===== src/rtl/multi_blocker.sv =====
// multi_blocker: shared-pool-drain blocking window gating per-channel ack&trig into registered block outputs,
// with optional post-window cooldown and per-channel saturating block-edge counters.
module multi_blocker #(
    parameter int NUM_CH          = 4,
    parameter int SLOT_COUNT      = 8,
    parameter int TIMEOUT_W       = 6,
    parameter int COOLDOWN_CYCLES = 0,
    parameter int CNT_W           = 8
) (
    input  logic                    clk,
    input  logic                    rst,
    input  logic [SLOT_COUNT-1:0]   slot_valid,
    input  logic                    stall,
    input  logic [NUM_CH-1:0]       ack,
    input  logic [NUM_CH-1:0]       trig,
    input  logic [NUM_CH-1:0]       ch_en,
    input  logic [NUM_CH-1:0]       cfg_sticky,
    input  logic [TIMEOUT_W-1:0]    cfg_timeout,
    input  logic                    cnt_clr,
    output logic [NUM_CH-1:0]       block,
    output logic                    window_active,
    output logic                    expire,
    output logic [NUM_CH*CNT_W-1:0] block_cnt
);
    typedef enum logic [1:0] {IDLE, WINDOW, COOLDOWN} state_t;
    state_t state, state_nxt;
    logic [TIMEOUT_W-1:0] cnt, cnt_nxt, lim, lim_nxt;
    logic [NUM_CH-1:0] req, block_nxt;
    logic expire_nxt, in_win;
    assign req = ch_en & ack & trig;
    always_ff @(posedge clk) begin
        if (rst) begin
            state <= IDLE;
            cnt   <= '0;
            lim   <= '0;
        end else begin
            state <= state_nxt;
            cnt   <= cnt_nxt;
            lim   <= lim_nxt;
        end
    end
    always_comb begin
        state_nxt = state;
        cnt_nxt   = cnt;
        lim_nxt   = lim;
        case (state)
            IDLE: if (slot_valid == '0) begin
                state_nxt = WINDOW;
                cnt_nxt   = '0;
                lim_nxt   = cfg_timeout;
            end
            WINDOW: if (cnt < lim) begin
                cnt_nxt = cnt + {{(TIMEOUT_W-1){1'b0}}, ~stall};
            end else begin
                cnt_nxt   = '0;
                state_nxt = COOLDOWN_CYCLES > 0 ? COOLDOWN : IDLE;
            end
            COOLDOWN: if (int'(cnt) == COOLDOWN_CYCLES - 1) begin
                cnt_nxt   = '0;
                state_nxt = IDLE;
            end else begin
                cnt_nxt = cnt + TIMEOUT_W'(1);
            end
            default: state_nxt = IDLE;
        endcase
    end
    // sticky hold is masked by ch_en so disabling a channel clears it on the next edge
    always_comb begin
        in_win     = state == WINDOW && cnt < lim;
        expire_nxt = state == WINDOW && cnt >= lim;
        block_nxt  = state == IDLE ? (slot_valid == '0 ? req : '0)
                   : in_win ? (req | (block & cfg_sticky & ch_en)) : '0;
    end
    always_ff @(posedge clk) begin
        if (rst) begin
            block         <= '0;
            window_active <= 1'b0;
            expire        <= 1'b0;
            block_cnt     <= '0;
        end else begin
            block         <= block_nxt;
            window_active <= state_nxt == WINDOW;
            expire        <= expire_nxt;
            for (int i = 0; i < NUM_CH; i++) begin
                if (cnt_clr)
                    block_cnt[i*CNT_W +: CNT_W] <= '0;
                else if (block_nxt[i] && !block[i] && !(&block_cnt[i*CNT_W +: CNT_W]))
                    block_cnt[i*CNT_W +: CNT_W] <= block_cnt[i*CNT_W +: CNT_W] + CNT_W'(1);
            end
        end
    end
endmodule


===== config.mk =====
export PLATFORM = asap7
export DESIGN_NAME = multi_blocker
export DESIGN_NICKNAME = d
export VERILOG_FILES = /design/src/rtl/multi_blocker.sv
export SDC_FILE = /design/constraint.sdc
export NUM_CORES = 1
export LEC_CHECK = 0
export BUFFER_PORTS_ARGS = -buffer_cell BUFx2_ASAP7_75t_R
export CORE_ASPECT_RATIO = 0.6
export CORE_MARGIN = 1
export CORE_UTILIZATION = 59
export CORNER = WC
export CTS_CLUSTER_SIZE = 25
export DETAILED_ROUTE_END_ITERATION = 8
export PLACE_DENSITY = 0.95
export SLEW_MARGIN = 20
export SYNTH_ARGS = -nofsm -noshare
export SYNTH_HDL_FRONTEND = slang
export SYNTH_SLANG_ARGS = --single-unit

===== constraint.sdc =====
# times in ps, capacitances in fF
create_clock -name clk -period 1480 [get_ports clk]
set_input_delay 74 -clock clk [delete_from_list [all_inputs] [get_ports clk]]
set_output_delay 74 -clock clk [all_outputs]
set_load 10 [all_outputs]

==> impl_summary.md, run 1 <==
Critical path
The type of the setup path with the least slack is reg2reg. Traced cell by cell, the critical path runs through XNOR2x2, NAND2x1, OR5x1, AND5x1, OA211x2, AO21x1, OA211x2. In this run the worst path has a maximum fanout of 5. In this run the critical register-to-register path is launched from lim[5]$_SDFFE_PP0P_. The critical path startpoint is lim[5]$_SDFFE_PP0P_. The worst setup path is captured at a flip-flop. Data on the critical path arrives at its endpoint at 572 ps. The cell occurring most often along the worst timing path is OA211x2.

The startpoint type of the worst setup path is a flip-flop. The largest stage delay on the critical path is roughly 110 ps. The worst endpoint required time is 1545 ps.

The cell with the biggest individual delay on the critical path is DFFHQNx1.

Layout
The number of antenna diodes in the final layout is 0. The filler cell count in the final layout is 357. The library cell used most frequently in the layout, excluding fill and tap cells, is BUFx2. At the end of the flow, the number of nets in the layout was 438. The fraction of final layout cells sized beyond drive strength 1 is 0.4444. The area of all sequential standard cells is 14.87 µm². In the layout the commonest cells are BUFx2, INVx1, DFFHQNx1.

Once layout is complete, the cells apart from fillers number 451. The multi-input combinational cells in the finished layout cover a total of around 23 µm². From synthesis to final layout, the design area changed by 14.90%.

Yosys
The largest family of logic cells by synthesized area is simple AND/OR/NAND/NOR gates. The number of nets handed over by synthesis was between 300 and 400. Synthesis produced between 300 and 400 cells.

The mapped netlist covers 41.77 µm². Of the total synthesized cell area, the portion taken by full adders, half adders and majority gates is 0. The count of cell types in the netlist is 33. The complex-gate fraction of the synthesized area came to 0.2129. For this run, the number of Yosys warnings is 1. The flip-flop and latch count after synthesis is 51.

Of the total synthesized cell area, the portion taken by AND, OR, NAND and NOR gates is 0.2590. Of the total synthesized cell area, the portion taken by XOR and XNOR cells is 0.07679. For this run, the register share of the synthesized area comes to 0.3560.

After synthesis, the mean cell area works out to 0.1221 µm².

Clock tree
In this run, CTS created clock tree buffers numbering 5. The insertion delay of the later-clocked pin in the worst-skew pair is ~86 ps. After clock tree synthesis, the clock-pin slew on the worst setup and hold paths is 43 ps. The clock tree from TritonCTS is done.

For this design, the sink count on the clock tree is 51. The quantity of hold-fixing buffers added after cts is 0. Post-CTS repair changed the size of 0 cells.

The deepest clock path buffer count is 2. The root buffer cell chosen for the clock tree is BUFx4. The number of H-tree branching levels is 2.

Post-CTS timing repair inserted 0 buffers for setup.

Timing
The worst hold slack across all endpoints is roughly 30 ps. The max-slew violation total from the final report is 0. On the final layout, the worst clock skew is 6.440 ps. The worst path meets setup with 973.0 ps of slack.

The pin slew with the least headroom to its limit is 124.0 ps. Dividing the final minimum period by the clock period gives 0.3426. Setup violations remaining at the end of the flow were counted as 0. Setup repair after global routing left no endpoint under its margin. The worst max-slew margin expressed relative to the limit is 0.6126. The smallest clock period supported by the final layout is computed as between 500 and 600 ps. The fmax is 1.972 GHz.

Setup total negative slack on the finished layout was measured at 0 ps. The total count of hold-check failures in the final report is 0.

Route
Using the TritonRoute via totals, the vias-per-cell ratio works out to 7.016. After detailed routing, the number of remaining DRC violations is 0. The number of antenna-violating nets in the routed design is 0.

The routed via count is ~3200. The detailed router's first-iteration violation count is 58. The wire length on M2 is 319 µm. Wire segments on M3 add up to 342 µm in the final route. The detailed-route wire length is approximately 800 µm. The average detailed-routed wire length per instance is 1.776 µm. The length of routed M4 wiring is 100 µm.

The first TritonRoute pass finished after 4 iterations.

Floorplan
The I/O pin count is between 70 and 80. The floorplan die area is 109.5 µm². The overall die width is 12.86 µm. The chip height is 8.517 µm. The row count is 23. The effective utilization at floorplan is 0.6228. The total core area is around 67 µm².

Global route
The total global routing overflow is 0. The global-route usage over all layers is 0.09236. The number of global-route vias before repair came to 2997. Entering global routing, the biggest net connects 28 pins. The global-route wire length before repair is between 1000 and 1500 µm.

Power
The power density of the placed cells is 1090 nW/µm². Of the total power, the share spent switching nets is 0.2286. The maximum ir drop on the vdd rail is 0.9938 mV. The analysis attributes to net switching a power of 11.96 µW.

The clock network power share is 0.327. Summed over all cells, the static leakage comes to 711.0 nW. The share of total power dissipated in combinational logic is 0.061. Of the total power, registers draw 0.612. The internal power of the cells totals 39.63 µW.

Place
Detailed placement finished with a half-perimeter wire length of around 640 µm. The total placed cells including tap cells is 441. The global placement routability congestion is 0.5709.

In this run the tool buffered the top-level ports with around 70 buffer cells. At the placement stage, the worst setup path has a slack of 945.7 ps.

Job
The total of max-cap violations is 0.

Outcome
The flow ran to the end, and the final reports show no timing, DRC or antenna violations.

Min path
In this run the most critical hold path is launched from rst. The class of the most critical hold timing path is in2reg.
## metal layers
metal,GRT usage,vias up,share of wire
M3,0.1651,203,0.43
M6,0,0,0
M2,0.2088,1643,0.40
M5,0.03341,2,0.047
M4,0.04570,47,0.12
M1,-,1269,-
M7,0,-,0
## cell usage after synthesis, drive strengths merged
cell,number,area (µm²)
AND2,24,2.100
AND3,12,1.064
AND4,7,0.7290
AND5,3,0.3499
AO21,13,1.152
AO22,3,0.3937
AO221,1,0.1458
AO31,1,0.2333
AO32,3,0.3499
AOI21,6,0.6998
AOI211,3,0.5249
AOI22,2,0.2916
BUF,18,1.400
DFFHQN,51,14.87
INV,59,2.581
NAND2,11,0.9623
NOR2,19,1.720
NOR3,2,0.3208
OA21,12,1.225
OA211,26,3.033
OA22,1,0.1458
OAI21,6,0.6998
OR2,11,0.9623
OR3,19,1.662
OR4,7,0.7144
OR5,2,0.2333
XNOR2,20,3.208
## kinds of logic (layout without fill, tap and decap cells)
family | after synthesis | in the layout
compound gates | 77 | 77
xor+xnor | 20 | 20
buf+inv | 77 | 140
flops | 51 | 51
simple gates | 117 | 117
## worst max-delay path: cells and delay by family (launching register included)
family | cells | cell delay (ps)
compound gates | 3 | 133
flops | 1 | 113
simple gates | 3 | 170
xor+xnor | 1 | 70
## metrics by stage
step                      utilization  power [mW]  instance area, µm²
final                          0.7157     0.05230               48.00
after global routing           0.7157     0.05341               48.00
after CTS                      0.7113     0.05214               47.71
after detailed placement       0.6991     0.03644               46.89
after global placement         0.6991     0.03640               46.89
after floorplan                     -     0.03505               41.77
## worst paths after layout
check | slack [ps] | endpoint | depth (start not counted)
max | 973 | block_cnt[27]$_SDFFE_PP0P_ | 7
min | 30 | block[3]$_SDFF_PP0_ | 2
max reg2reg | 973 | block_cnt[27]$_SDFFE_PP0P_ | 7
min reg2reg | 84 | block_cnt[23]$_SDFFE_PP0P_ | 1
## layout make-up
cell class                      instances  share of cell area
Clock buffer                            6             0.01306
Timing Repair Buffer                   73              0.1139
Multi-Input combinational cell        214              0.4775
Sequential cell                        51              0.3098
Clock inverter                          2            0.003949
Inverter                               59             0.05377
Tap cell                               46             0.02795
## power groups by stage
stage,Clock [mW],Combinational (mW),Sequential (mW)
after floorplan,0,0.00160,0.0335
after global placement,0,0.00295,0.0335
after detailed placement,0,0.00299,0.0335
after CTS,0.0171,0.00299,0.0320
after global routing,0.0181,0.00329,0.0320
final,0.0171,0.00317,0.0320
## state kept, by name, indices dropped and copies added, names as in the netlist
signal	cells
block	4
state	2
cnt	6
expire	1
block_cnt	32
lim	6
No activity file was read; power rests on OpenSTA's default activity.
==> run 2, diff against run 1 <==
Settings changed: ABC_AREA set to 1, CORE_UTILIZATION 59 to 57, PLACE_DENSITY 0.95 to 0.92.
Clock period 1480 ps to 520 ps, I/O delays scaled along.
==> run 2 against run 1 <==
- wire length grew 23%
- first-iteration DRC count shrank 14%
- maximum frequency grew 2.5%
- hold slack lost 22 ps
- design area grew 26%
- sequential cell count is the same
- critical path type unchanged
- largest power group unchanged
==> impl_summary.md, run 2 <==
Route
The average vias per placed instance is 6.728 (-4.1%). The average detailed-routed wire length per instance is 1.773 µm (-0.15%). The count of TritonRoute iterations in the first routing pass was 4 (unchanged).

The routed via count is 3741 (+18%). The wire length on M2 was 377 µm (+18%). The length of routed M4 wiring came to 116 µm (+16%). The detailed-route wire length is 986 µm (+23%).

The detailed router's first-iteration violation count came to 50 (-14%). The length of routed M3 wiring came to 448 µm (+31%). The number of antenna-violating nets in the routed design is 0 (unchanged). The post-detailed-route DRC marker count was 0 (unchanged).

Critical path
The largest fanout on the critical path came to 8 (+3). STA classifies the critical path endpoint as a flip-flop. The data arrival time at the worst-slack endpoint came to 557 ps (-16 ps). The type of the setup path with the least slack is reg2reg.

The worst endpoint required time is 582 ps (-963 ps). The internal reg-to-reg setup slack came to 25 ps (-947 ps). The startpoint type of the worst setup path is a flip-flop. The depth of the most critical reg-to-reg path was 6 (-1).

Floorplan
The effective utilization at floorplan is 0.5844 (-0.03848). The floorplan die area is 136.1 µm² (+24%). The total core area is 90.15 µm² (+34%). The I/O pin count is 72 (unchanged).

The overall die width is 14.41 µm (+12%). The chip height was 9.446 µm (+11%). The row count came to 27 (+17%).

Timing
The least setup slack across all paths after layout was 25.50 ps (-947.5 ps). The pin slew with the least headroom to its limit was 171.3 ps (+47.30 ps). The worst hold slack across all endpoints came to 8.234 ps (-21.87 ps). Setup repair after global routing left no endpoint under its margin. The max-slew violation total from the final report is 0 (unchanged). The worst clock skew was 6.332 ps (-0.1081 ps). The ratio of final minimum period to clock period was 0.9510 (+0.6084). The worst max-slew margin expressed relative to the limit is 0.4648 (-0.1478). The post-route minimum period is 494.5 ps (-12.52 ps). The total count of hold-check failures in the final report is 0 (unchanged). The fmax is 2.022 GHz (+2.5%).

The summed negative setup slack over all endpoints is 0 ps (unchanged). The total setup violations reported at the end of the flow is 0 (unchanged).

Clock tree
The clock sink total is 51 (unchanged). The quantity of gates resized following cts came to 0 (unchanged). The cell sitting at the root of the clock tree is a BUFx4. The clock slew at the register clock pins of the worst setup and hold paths is 45 ps (+2 ps). TritonCTS built the clock tree.

The number of buffers added by the clock tree synthesis step is 5 (unchanged). The deepest clock path buffer count came to 2 (unchanged). The number of H-tree branching levels is 2 (unchanged). The insertion delay of the later-clocked pin in the worst-skew pair is 87 ps (about the same).

Layout
The final non-filler cell area is 60.43 µm² (+26%). The number of nets in the finished design came to 535 (+22%). Compared with the post-synthesis result, the final layout area differs by 14.72%. The fraction of final layout cells sized beyond drive strength 1 was 0.3386 (-0.1058). Leaving out fill and tap cells, the most frequent cell in the layout is BUFx2. The top cell types in the final layout, fill and taps aside, are BUFx2, INVx1, DFFHQNx1. The number of antenna repair diodes is 0 (unchanged).

In the final layout, the registers with the most flip-flops are block_cnt: 32 flops, cnt: 6 flops, lim: 6 flops. The multi-input combinational cell area is 32.79 µm² (+43%). Counting flops per register, the top entry is block_cnt.

The filler cell count in the final layout was 445 (+25%). The area of all sequential standard cells came to 14.87 µm² (unchanged). The number of flip-flops under the largest register name is 32 (unchanged).

Power
The power density of the placed cells came to 2789 nW/µm² (+160%). The maximum ir drop on the vdd rail is 1.145 mV (+15%). The overall power consumption came to 168.6 µW (+220%).

The leakage component of the power came to 807.4 nW (+14%).

Yosys
The synthesized net count is 457 (+22%). Yosys instantiated no cell more often than INVx1. The adder-cell share of the synthesized area came to 0 (unchanged). The total standard cell area after synthesis is 52.68 µm² (+26%). The post-synthesis share of cell area spent on xor and xnor gates is 0.1071 (+0.03032). The proportion of synthesized flip-flops having asynchronous set or reset is 0 (unchanged).

The complex-gate fraction of the synthesized area was 0.2455 (+0.03259). The number of warning messages in the yosys log is 1 (unchanged). For this run, the leading register cell type out of synthesis is DFFHQNx1. The proportion of netlist area held by the largest area contributor is 0.2823 (-0.07371). The count of cell types in the netlist is 27 (-18%). The cell taking the most area after synthesis is DFFHQNx1.

The mean instance size in the synthesized netlist is 0.1245 µm² (+2.0%). The simple logic cell fraction of the synthesized area was 0.2699 (+0.01087). The gate count of the mapped netlist came to 423 (+24%). The flip-flop and latch count after synthesis is 51 (unchanged). Ranked by instance count, the synthesized netlist is headed by INVx1, DFFHQNx1, AOI21x1.

Yosys attributes the largest share of cell area to DFFHQNx1, AOI21x1, NAND3x1. The post-synthesis sequential area ratio is 0.2823 (-0.07371). The largest family of logic cells by synthesized area is simple AND/OR/NAND/NOR gates.

Min path
The cell count of the worst hold path is 3 (+1). The worst hold path belongs to the class in2reg.

Place
The estimated wirelength of the detail-placed design is 801.1 µm (+25%). The global placement routability congestion came to 0.5496 (-3.7%). The post-detailed-placement cell area is 58.70 µm² (+25%). The worst slack at placement is 40.19 ps (-905.5 ps). The number of port buffers is 71 (unchanged).

Global route
The number of global-route vias before repair came to 3677 (+23%). The global-route usage over all layers is 0.09245 (+0.00009887). The global-route wire length before repair is 1627 µm (+26%). The total global routing overflow is 0 (unchanged).

The maximum number of pins on one net before global-route repair was 19 (-32%).

Job
The total of max-cap violations is 0 (unchanged).

Outcome
The run finished with clean final reports.
[run 2: cell type report]
| cell class | count | area share |
|---|---|---|
| inverter | 73 | 0.05597 |
| timing repair buffer | 89 | 0.1090 |
| tap | 54 | 0.02606 |
| clock buffer | 8 | 0.02027 |
| sequential | 51 | 0.2461 |
| multi-input combinational | 281 | 0.5426 |
[run 2: critical path, cell delays in order (launching register included)]
cell and delay, ps:
DFFHQNx1 130, XOR2x1 65, NOR3x1 29, AOI211x1 82, AOI21x1 102, OAI21x1 38
AOI21x1 22
[run 2: cells by family (layout without fill, tap and decap cells)]
family / after synthesis / in the layout
flip-flops: 51 / 51
AND/OR/NAND/NOR: 133 / 133
AO/OA/AOI/OAI: 113 / 113
XOR/XNOR: 35 / 35
buffers and inverters: 91 / 170
[run 2: worst paths after layout]
path                         startpoint                          to
min reg2reg  block_cnt[15]$_SDFFE_PP0P_  block_cnt[15]$_SDFFE_PP0P_
max reg2reg         cnt[3]$_SDFFE_PP0P_   block_cnt[8]$_SDFFE_PP0P_
max                 cnt[3]$_SDFFE_PP0P_   block_cnt[8]$_SDFFE_PP0P_
min                      cfg_timeout[4]         lim[4]$_SDFFE_PP0P_
[run 2: metal layers]
metal / global-route usage / share of wire / vias to the layer above
M1: - / - / 1507
M2: 0.2064 / 0.38 / 1951
M3: 0.1763 / 0.45 / 225
M4: 0.03949 / 0.12 / 58
M5: 0.02808 / 0.044 / 0
M6: 0 / 0 / 0
M7: 0 / 0 / -
[run 2: power breakdown]
| part | switching [mW] | total (mW) | internal, mW |
|---|---|---|---|
| Sequential | 0.000152 | 0.0910 | 0.0908 |
| Clock | 0.0302 | 0.0667 | 0.0365 |
| Combinational | 0.00521 | 0.0108 | 0.00491 |
[run 2: per-stage QoR]
step	utilization	cells
4_1_cts	0.6704	556
2_1_floorplan	-	423
6_report	0.6704	556
3_3_place_gp	0.6511	541
5_1_grt	0.6704	556
3_5_place_dp	0.6511	541
[run 2: what timing repair did]
| item | 4_1_cts | 5_1_grt |
|---|---|---|
| endpoints found under the hold margin | 13 | 0 |
| setup buffers | 0 | 0 |
| hold buffers | 7 | 0 |
==> run 3, diff against run 2 <==
Settings changed: CORE_UTILIZATION 57 to 30, PLACE_DENSITY 0.92 to 0.6.
==> run 3 against run 2 <==
- clock power shrank 12%
- global-route usage shrank 3.6 points
- non-clock buffer count grew 1
- die area grew 72%
- count of clock-buffer cells in the layout shrank 1
- hold slack lost 0.29 ps
- register-to-register slack gained 6 ps
- final cell count grew 3.8%
- via count shrank 1.3%
- critical endpoint is now block_cnt[26]$_SDFFE_PP0P_
==> impl_summary.md, run 3 (synthesis gave the netlist of run 2 again) <==
Min path
In this run the worst hold path is classified as in2reg.

Power
The combinational fraction of design power is 0.067 (+0.003). The maximum ir drop on the vdd rail is 0.7475 mV (-35%). The switching share of total power came to 0.2270 (+0.01580).

The internal power summed over all cells was 123.1 µW (-6.9%). The overall power consumption is 160.3 µW (-4.9%). The clock network power share is 0.365 (-0.031).

The power density of the placed cells is 2633 nW/µm² (-5.6%). The leakage component of the power is 803.9 nW (-0.44%). The share of total power in sequential cells is 0.568 (+0.028).

The net switching power is 36.38 µW (+2.2%).

Clock tree
The post-CTS setup buffer count was 0 (unchanged). The cell sitting at the root of the clock tree is a BUFx4. The number of buffers added by the clock tree synthesis step is 5 (unchanged). The clock sink total is 51 (unchanged). The clock tree from TritonCTS is done. The insertion delay of the later-clocked pin in the worst-skew pair is 87 ps (about the same). The deepest clock path buffer count was 2 (unchanged). The number of H-tree branching levels is 2 (unchanged). The clock slew at the register clock pins of the worst setup and hold paths is 47 ps (+2 ps).

Timing
The total count of hold-check failures in the final report is 0 (unchanged). The fmax was 2.047 GHz (+1.2%). The worst clock skew is 7.357 ps (+1.026 ps). The summed negative setup slack over all endpoints came to 0 ps (unchanged). The total setup violations reported at the end of the flow came to 0 (unchanged). The worst max-slew margin expressed relative to the limit is 0.3378 (-0.1270). Setup repair after global routing left no endpoint under its margin.

The post-route minimum period is 488.4 ps (-6.079 ps). The ratio of final minimum period to clock period is 0.9393 (-0.01169). The max-slew violation total from the final report is 0 (unchanged). The pin slew with the least headroom to its limit is 211.9 ps (+40.62 ps).

Critical path
The worst endpoint required time is 580 ps (-2 ps). The largest fanout on the critical path is 8 (unchanged). The critical path startpoint is cnt[3]$_SDFFE_PP0P_. The number of buffer and inverter stages on the critical path is 0 (unchanged).

The largest stage delay on the critical path is 131 ps (about the same). The launching point of the worst reg2reg path is cnt[3]$_SDFFE_PP0P_. The internal reg-to-reg setup slack is 32 ps (+6 ps). The largest individual stage delay along the critical path comes from the cell DFFHQNx1. On the critical path the largest part of the delay comes from compound AO/OA/AOI/OAI gates. Counting stages on the worst path, the most repeated cell is AOI21x1. The startpoint type of the worst setup path is a flip-flop. STA classifies the critical path endpoint as a flip-flop.

The critical path depth in cells is 6 (unchanged). The termination of the worst setup path is block_cnt[26]$_SDFFE_PP0P_. The type of the setup path with the least slack is reg2reg. The data arrival time at the worst-slack endpoint came to 549 ps (-8 ps). The signal on the critical path passes through XOR2x1, NOR3x1, AOI211x1, AOI21x1, OAI21x1, AOI21x1. The depth of the most critical reg-to-reg path came to 6 (unchanged). The endpoint identified for the worst register-to-register timing path is block_cnt[26]$_SDFFE_PP0P_.

Global route
The maximum number of pins on one net before global-route repair is 33 (+14). The number of global-route vias before repair came to 3522 (-4.2%). The global-route usage over all layers was 0.05678 (-0.03568). The global-route wire length before repair is 1712 µm (+5.2%). The total global routing overflow is 0 (unchanged).

Route
The average vias per placed instance is 6.400 (-4.9%). The routed via count is 3693 (-1.3%). The detailed router's first-iteration violation count is 66 (+32%). The average detailed-routed wire length per instance is 1.837 µm (+3.6%).

The detailed-route wire length is 1060 µm (+7.5%). The length of routed M3 wiring is 439 µm (-2.0%). The count of TritonRoute iterations in the first routing pass is 3 (-1).

The length of routed M4 wiring was 72 µm (-38%). The wire length on M2 is 514 µm (+36%). The number of antenna-violating nets in the routed design is 0 (unchanged). The post-detailed-route DRC marker count is 0 (unchanged).

Layout
The most common cell after layout, fill and taps aside is BUFx2. In the final layout, the registers with the most flip-flops are block_cnt: 32 flops, cnt: 6 flops, lim: 6 flops. The number of antenna repair diodes is 0 (unchanged).

The fraction of final layout cells sized beyond drive strength 1 is 0.3400 (+0.001315). The fraction of the core area covered by cells at the end of the flow is 0.3571 (-0.3133). The number of nets in the finished design is 536 (+0.19%). The number of flip-flops under the largest register name is 32 (unchanged). The area added between synthesis and finish is 15.55%. More flip-flops sit in one register than any other, and that register is block_cnt. The library cells used most frequently in the layout, excluding fill and tap cells, are BUFx2, INVx1, DFFHQNx1.

Place
The number of port buffers came to 71 (unchanged). The estimated wirelength of the detail-placed design came to 863.5 µm (+7.8%). The global placement routability congestion came to 0.5227 (-4.9%).

Floorplan
The row count was 37 (+37%). The effective utilization at floorplan is 0.3090 (-0.2753). The floorplan die area came to 234.3 µm² (+72%). The overall die width is 19.11 µm (+33%).

The I/O pin count came to 72 (unchanged). The total core area is 170.5 µm² (+89%). The chip height came to 12.26 µm (+30%).

Outcome
The flow ran to the end, and the final reports show no timing, DRC or antenna violations.

Job
The total of max-cap violations is 0 (unchanged).
[run 3: cell types whose count changed in the layout (fill, tap and decap cells not counted), sizes merged]
| cell | previous run | this run |
|---|---|---|
| INV | 73 | 74 |
[run 3: repair_timing]
item                      in CTS  in global routing
hold buffers                   7                  0
gates resized for setup        0                  0
hold endpoints to repair      13                  0
[run 3: how the worst min path moves through the flow]
stage / from / end / slack, ps / depth (start not counted)
after detailed placement: block_cnt[23]$_SDFFE_PP0P_ / block_cnt[23]$_SDFFE_PP0P_ / 79 / 1
after global placement: block_cnt[31]$_SDFFE_PP0P_ / block_cnt[31]$_SDFFE_PP0P_ / 78 / 1
after floorplan: rst / state[1]$_SDFF_PP0_ / 62 / 2
after CTS: cfg_timeout[4] / lim[4]$_SDFFE_PP0P_ / 6 / 3
final: cfg_timeout[4] / lim[4]$_SDFFE_PP0P_ / 8 / 3
after global routing: cfg_timeout[4] / lim[4]$_SDFFE_PP0P_ / 3 / 3
[run 3: layout make-up]
cell class	count	area, µm²
multi-input combinational	281	32.79
clock inverter	1	0.1166
timing repair buffer	90	6.634
inverter	73	3.383
sequential	51	14.87
tap	74	2.158
fill	800	109.6
clock buffer	7	0.9185
[run 3: metrics by stage]
| step | hold slack [ps] | cell area (µm²) | setup WS [ps] | instances |
|---|---|---|---|---|
| floorplan | 62.11 | 52.68 | 45.29 | 423 |
| global placement | 78.48 | 59.33 | 46.98 | 562 |
| detailed placement | 79.14 | 59.33 | 37.76 | 562 |
| CTS | 5.858 | 60.87 | 26.59 | 577 |
| global route | 2.961 | 60.87 | 0.8640 | 577 |
| finish | 7.940 | 60.87 | 31.58 | 577 |
[run 3: metal layers]
layer,GRT usage,up-vias,share of wire
M1,-,1509,-
M2,0.1506,1989,0.48
M3,0.09596,152,0.41
M4,0.01987,43,0.068
M5,0.01201,0,0.031
M6,0,0,0
M7,0,-,0
[run 3: power by group through the flow]
| stage | sequential [mW] | clock, mW | combinational, mW |
|---|---|---|---|
| 2_1_floorplan | 0.0950 | 0 | 0.00602 |
| 3_5_place_dp | 0.0951 | 0 | 0.0102 |
| 4_1_cts | 0.0910 | 0.0598 | 0.0109 |
| 3_3_place_gp | 0.0951 | 0 | 0.0101 |
| 5_1_grt | 0.0910 | 0.0621 | 0.0114 |
| 6_report | 0.0910 | 0.0585 | 0.0108 |
[run 3: worst reg2reg max path: stages, from the launching register on]
cell,delay (ps)
DFFHQNx1,131
XOR2x1,65
NOR3x1,30
AOI211x1,80
AOI21x1,99
OAI21x1,38
AOI21x1,21
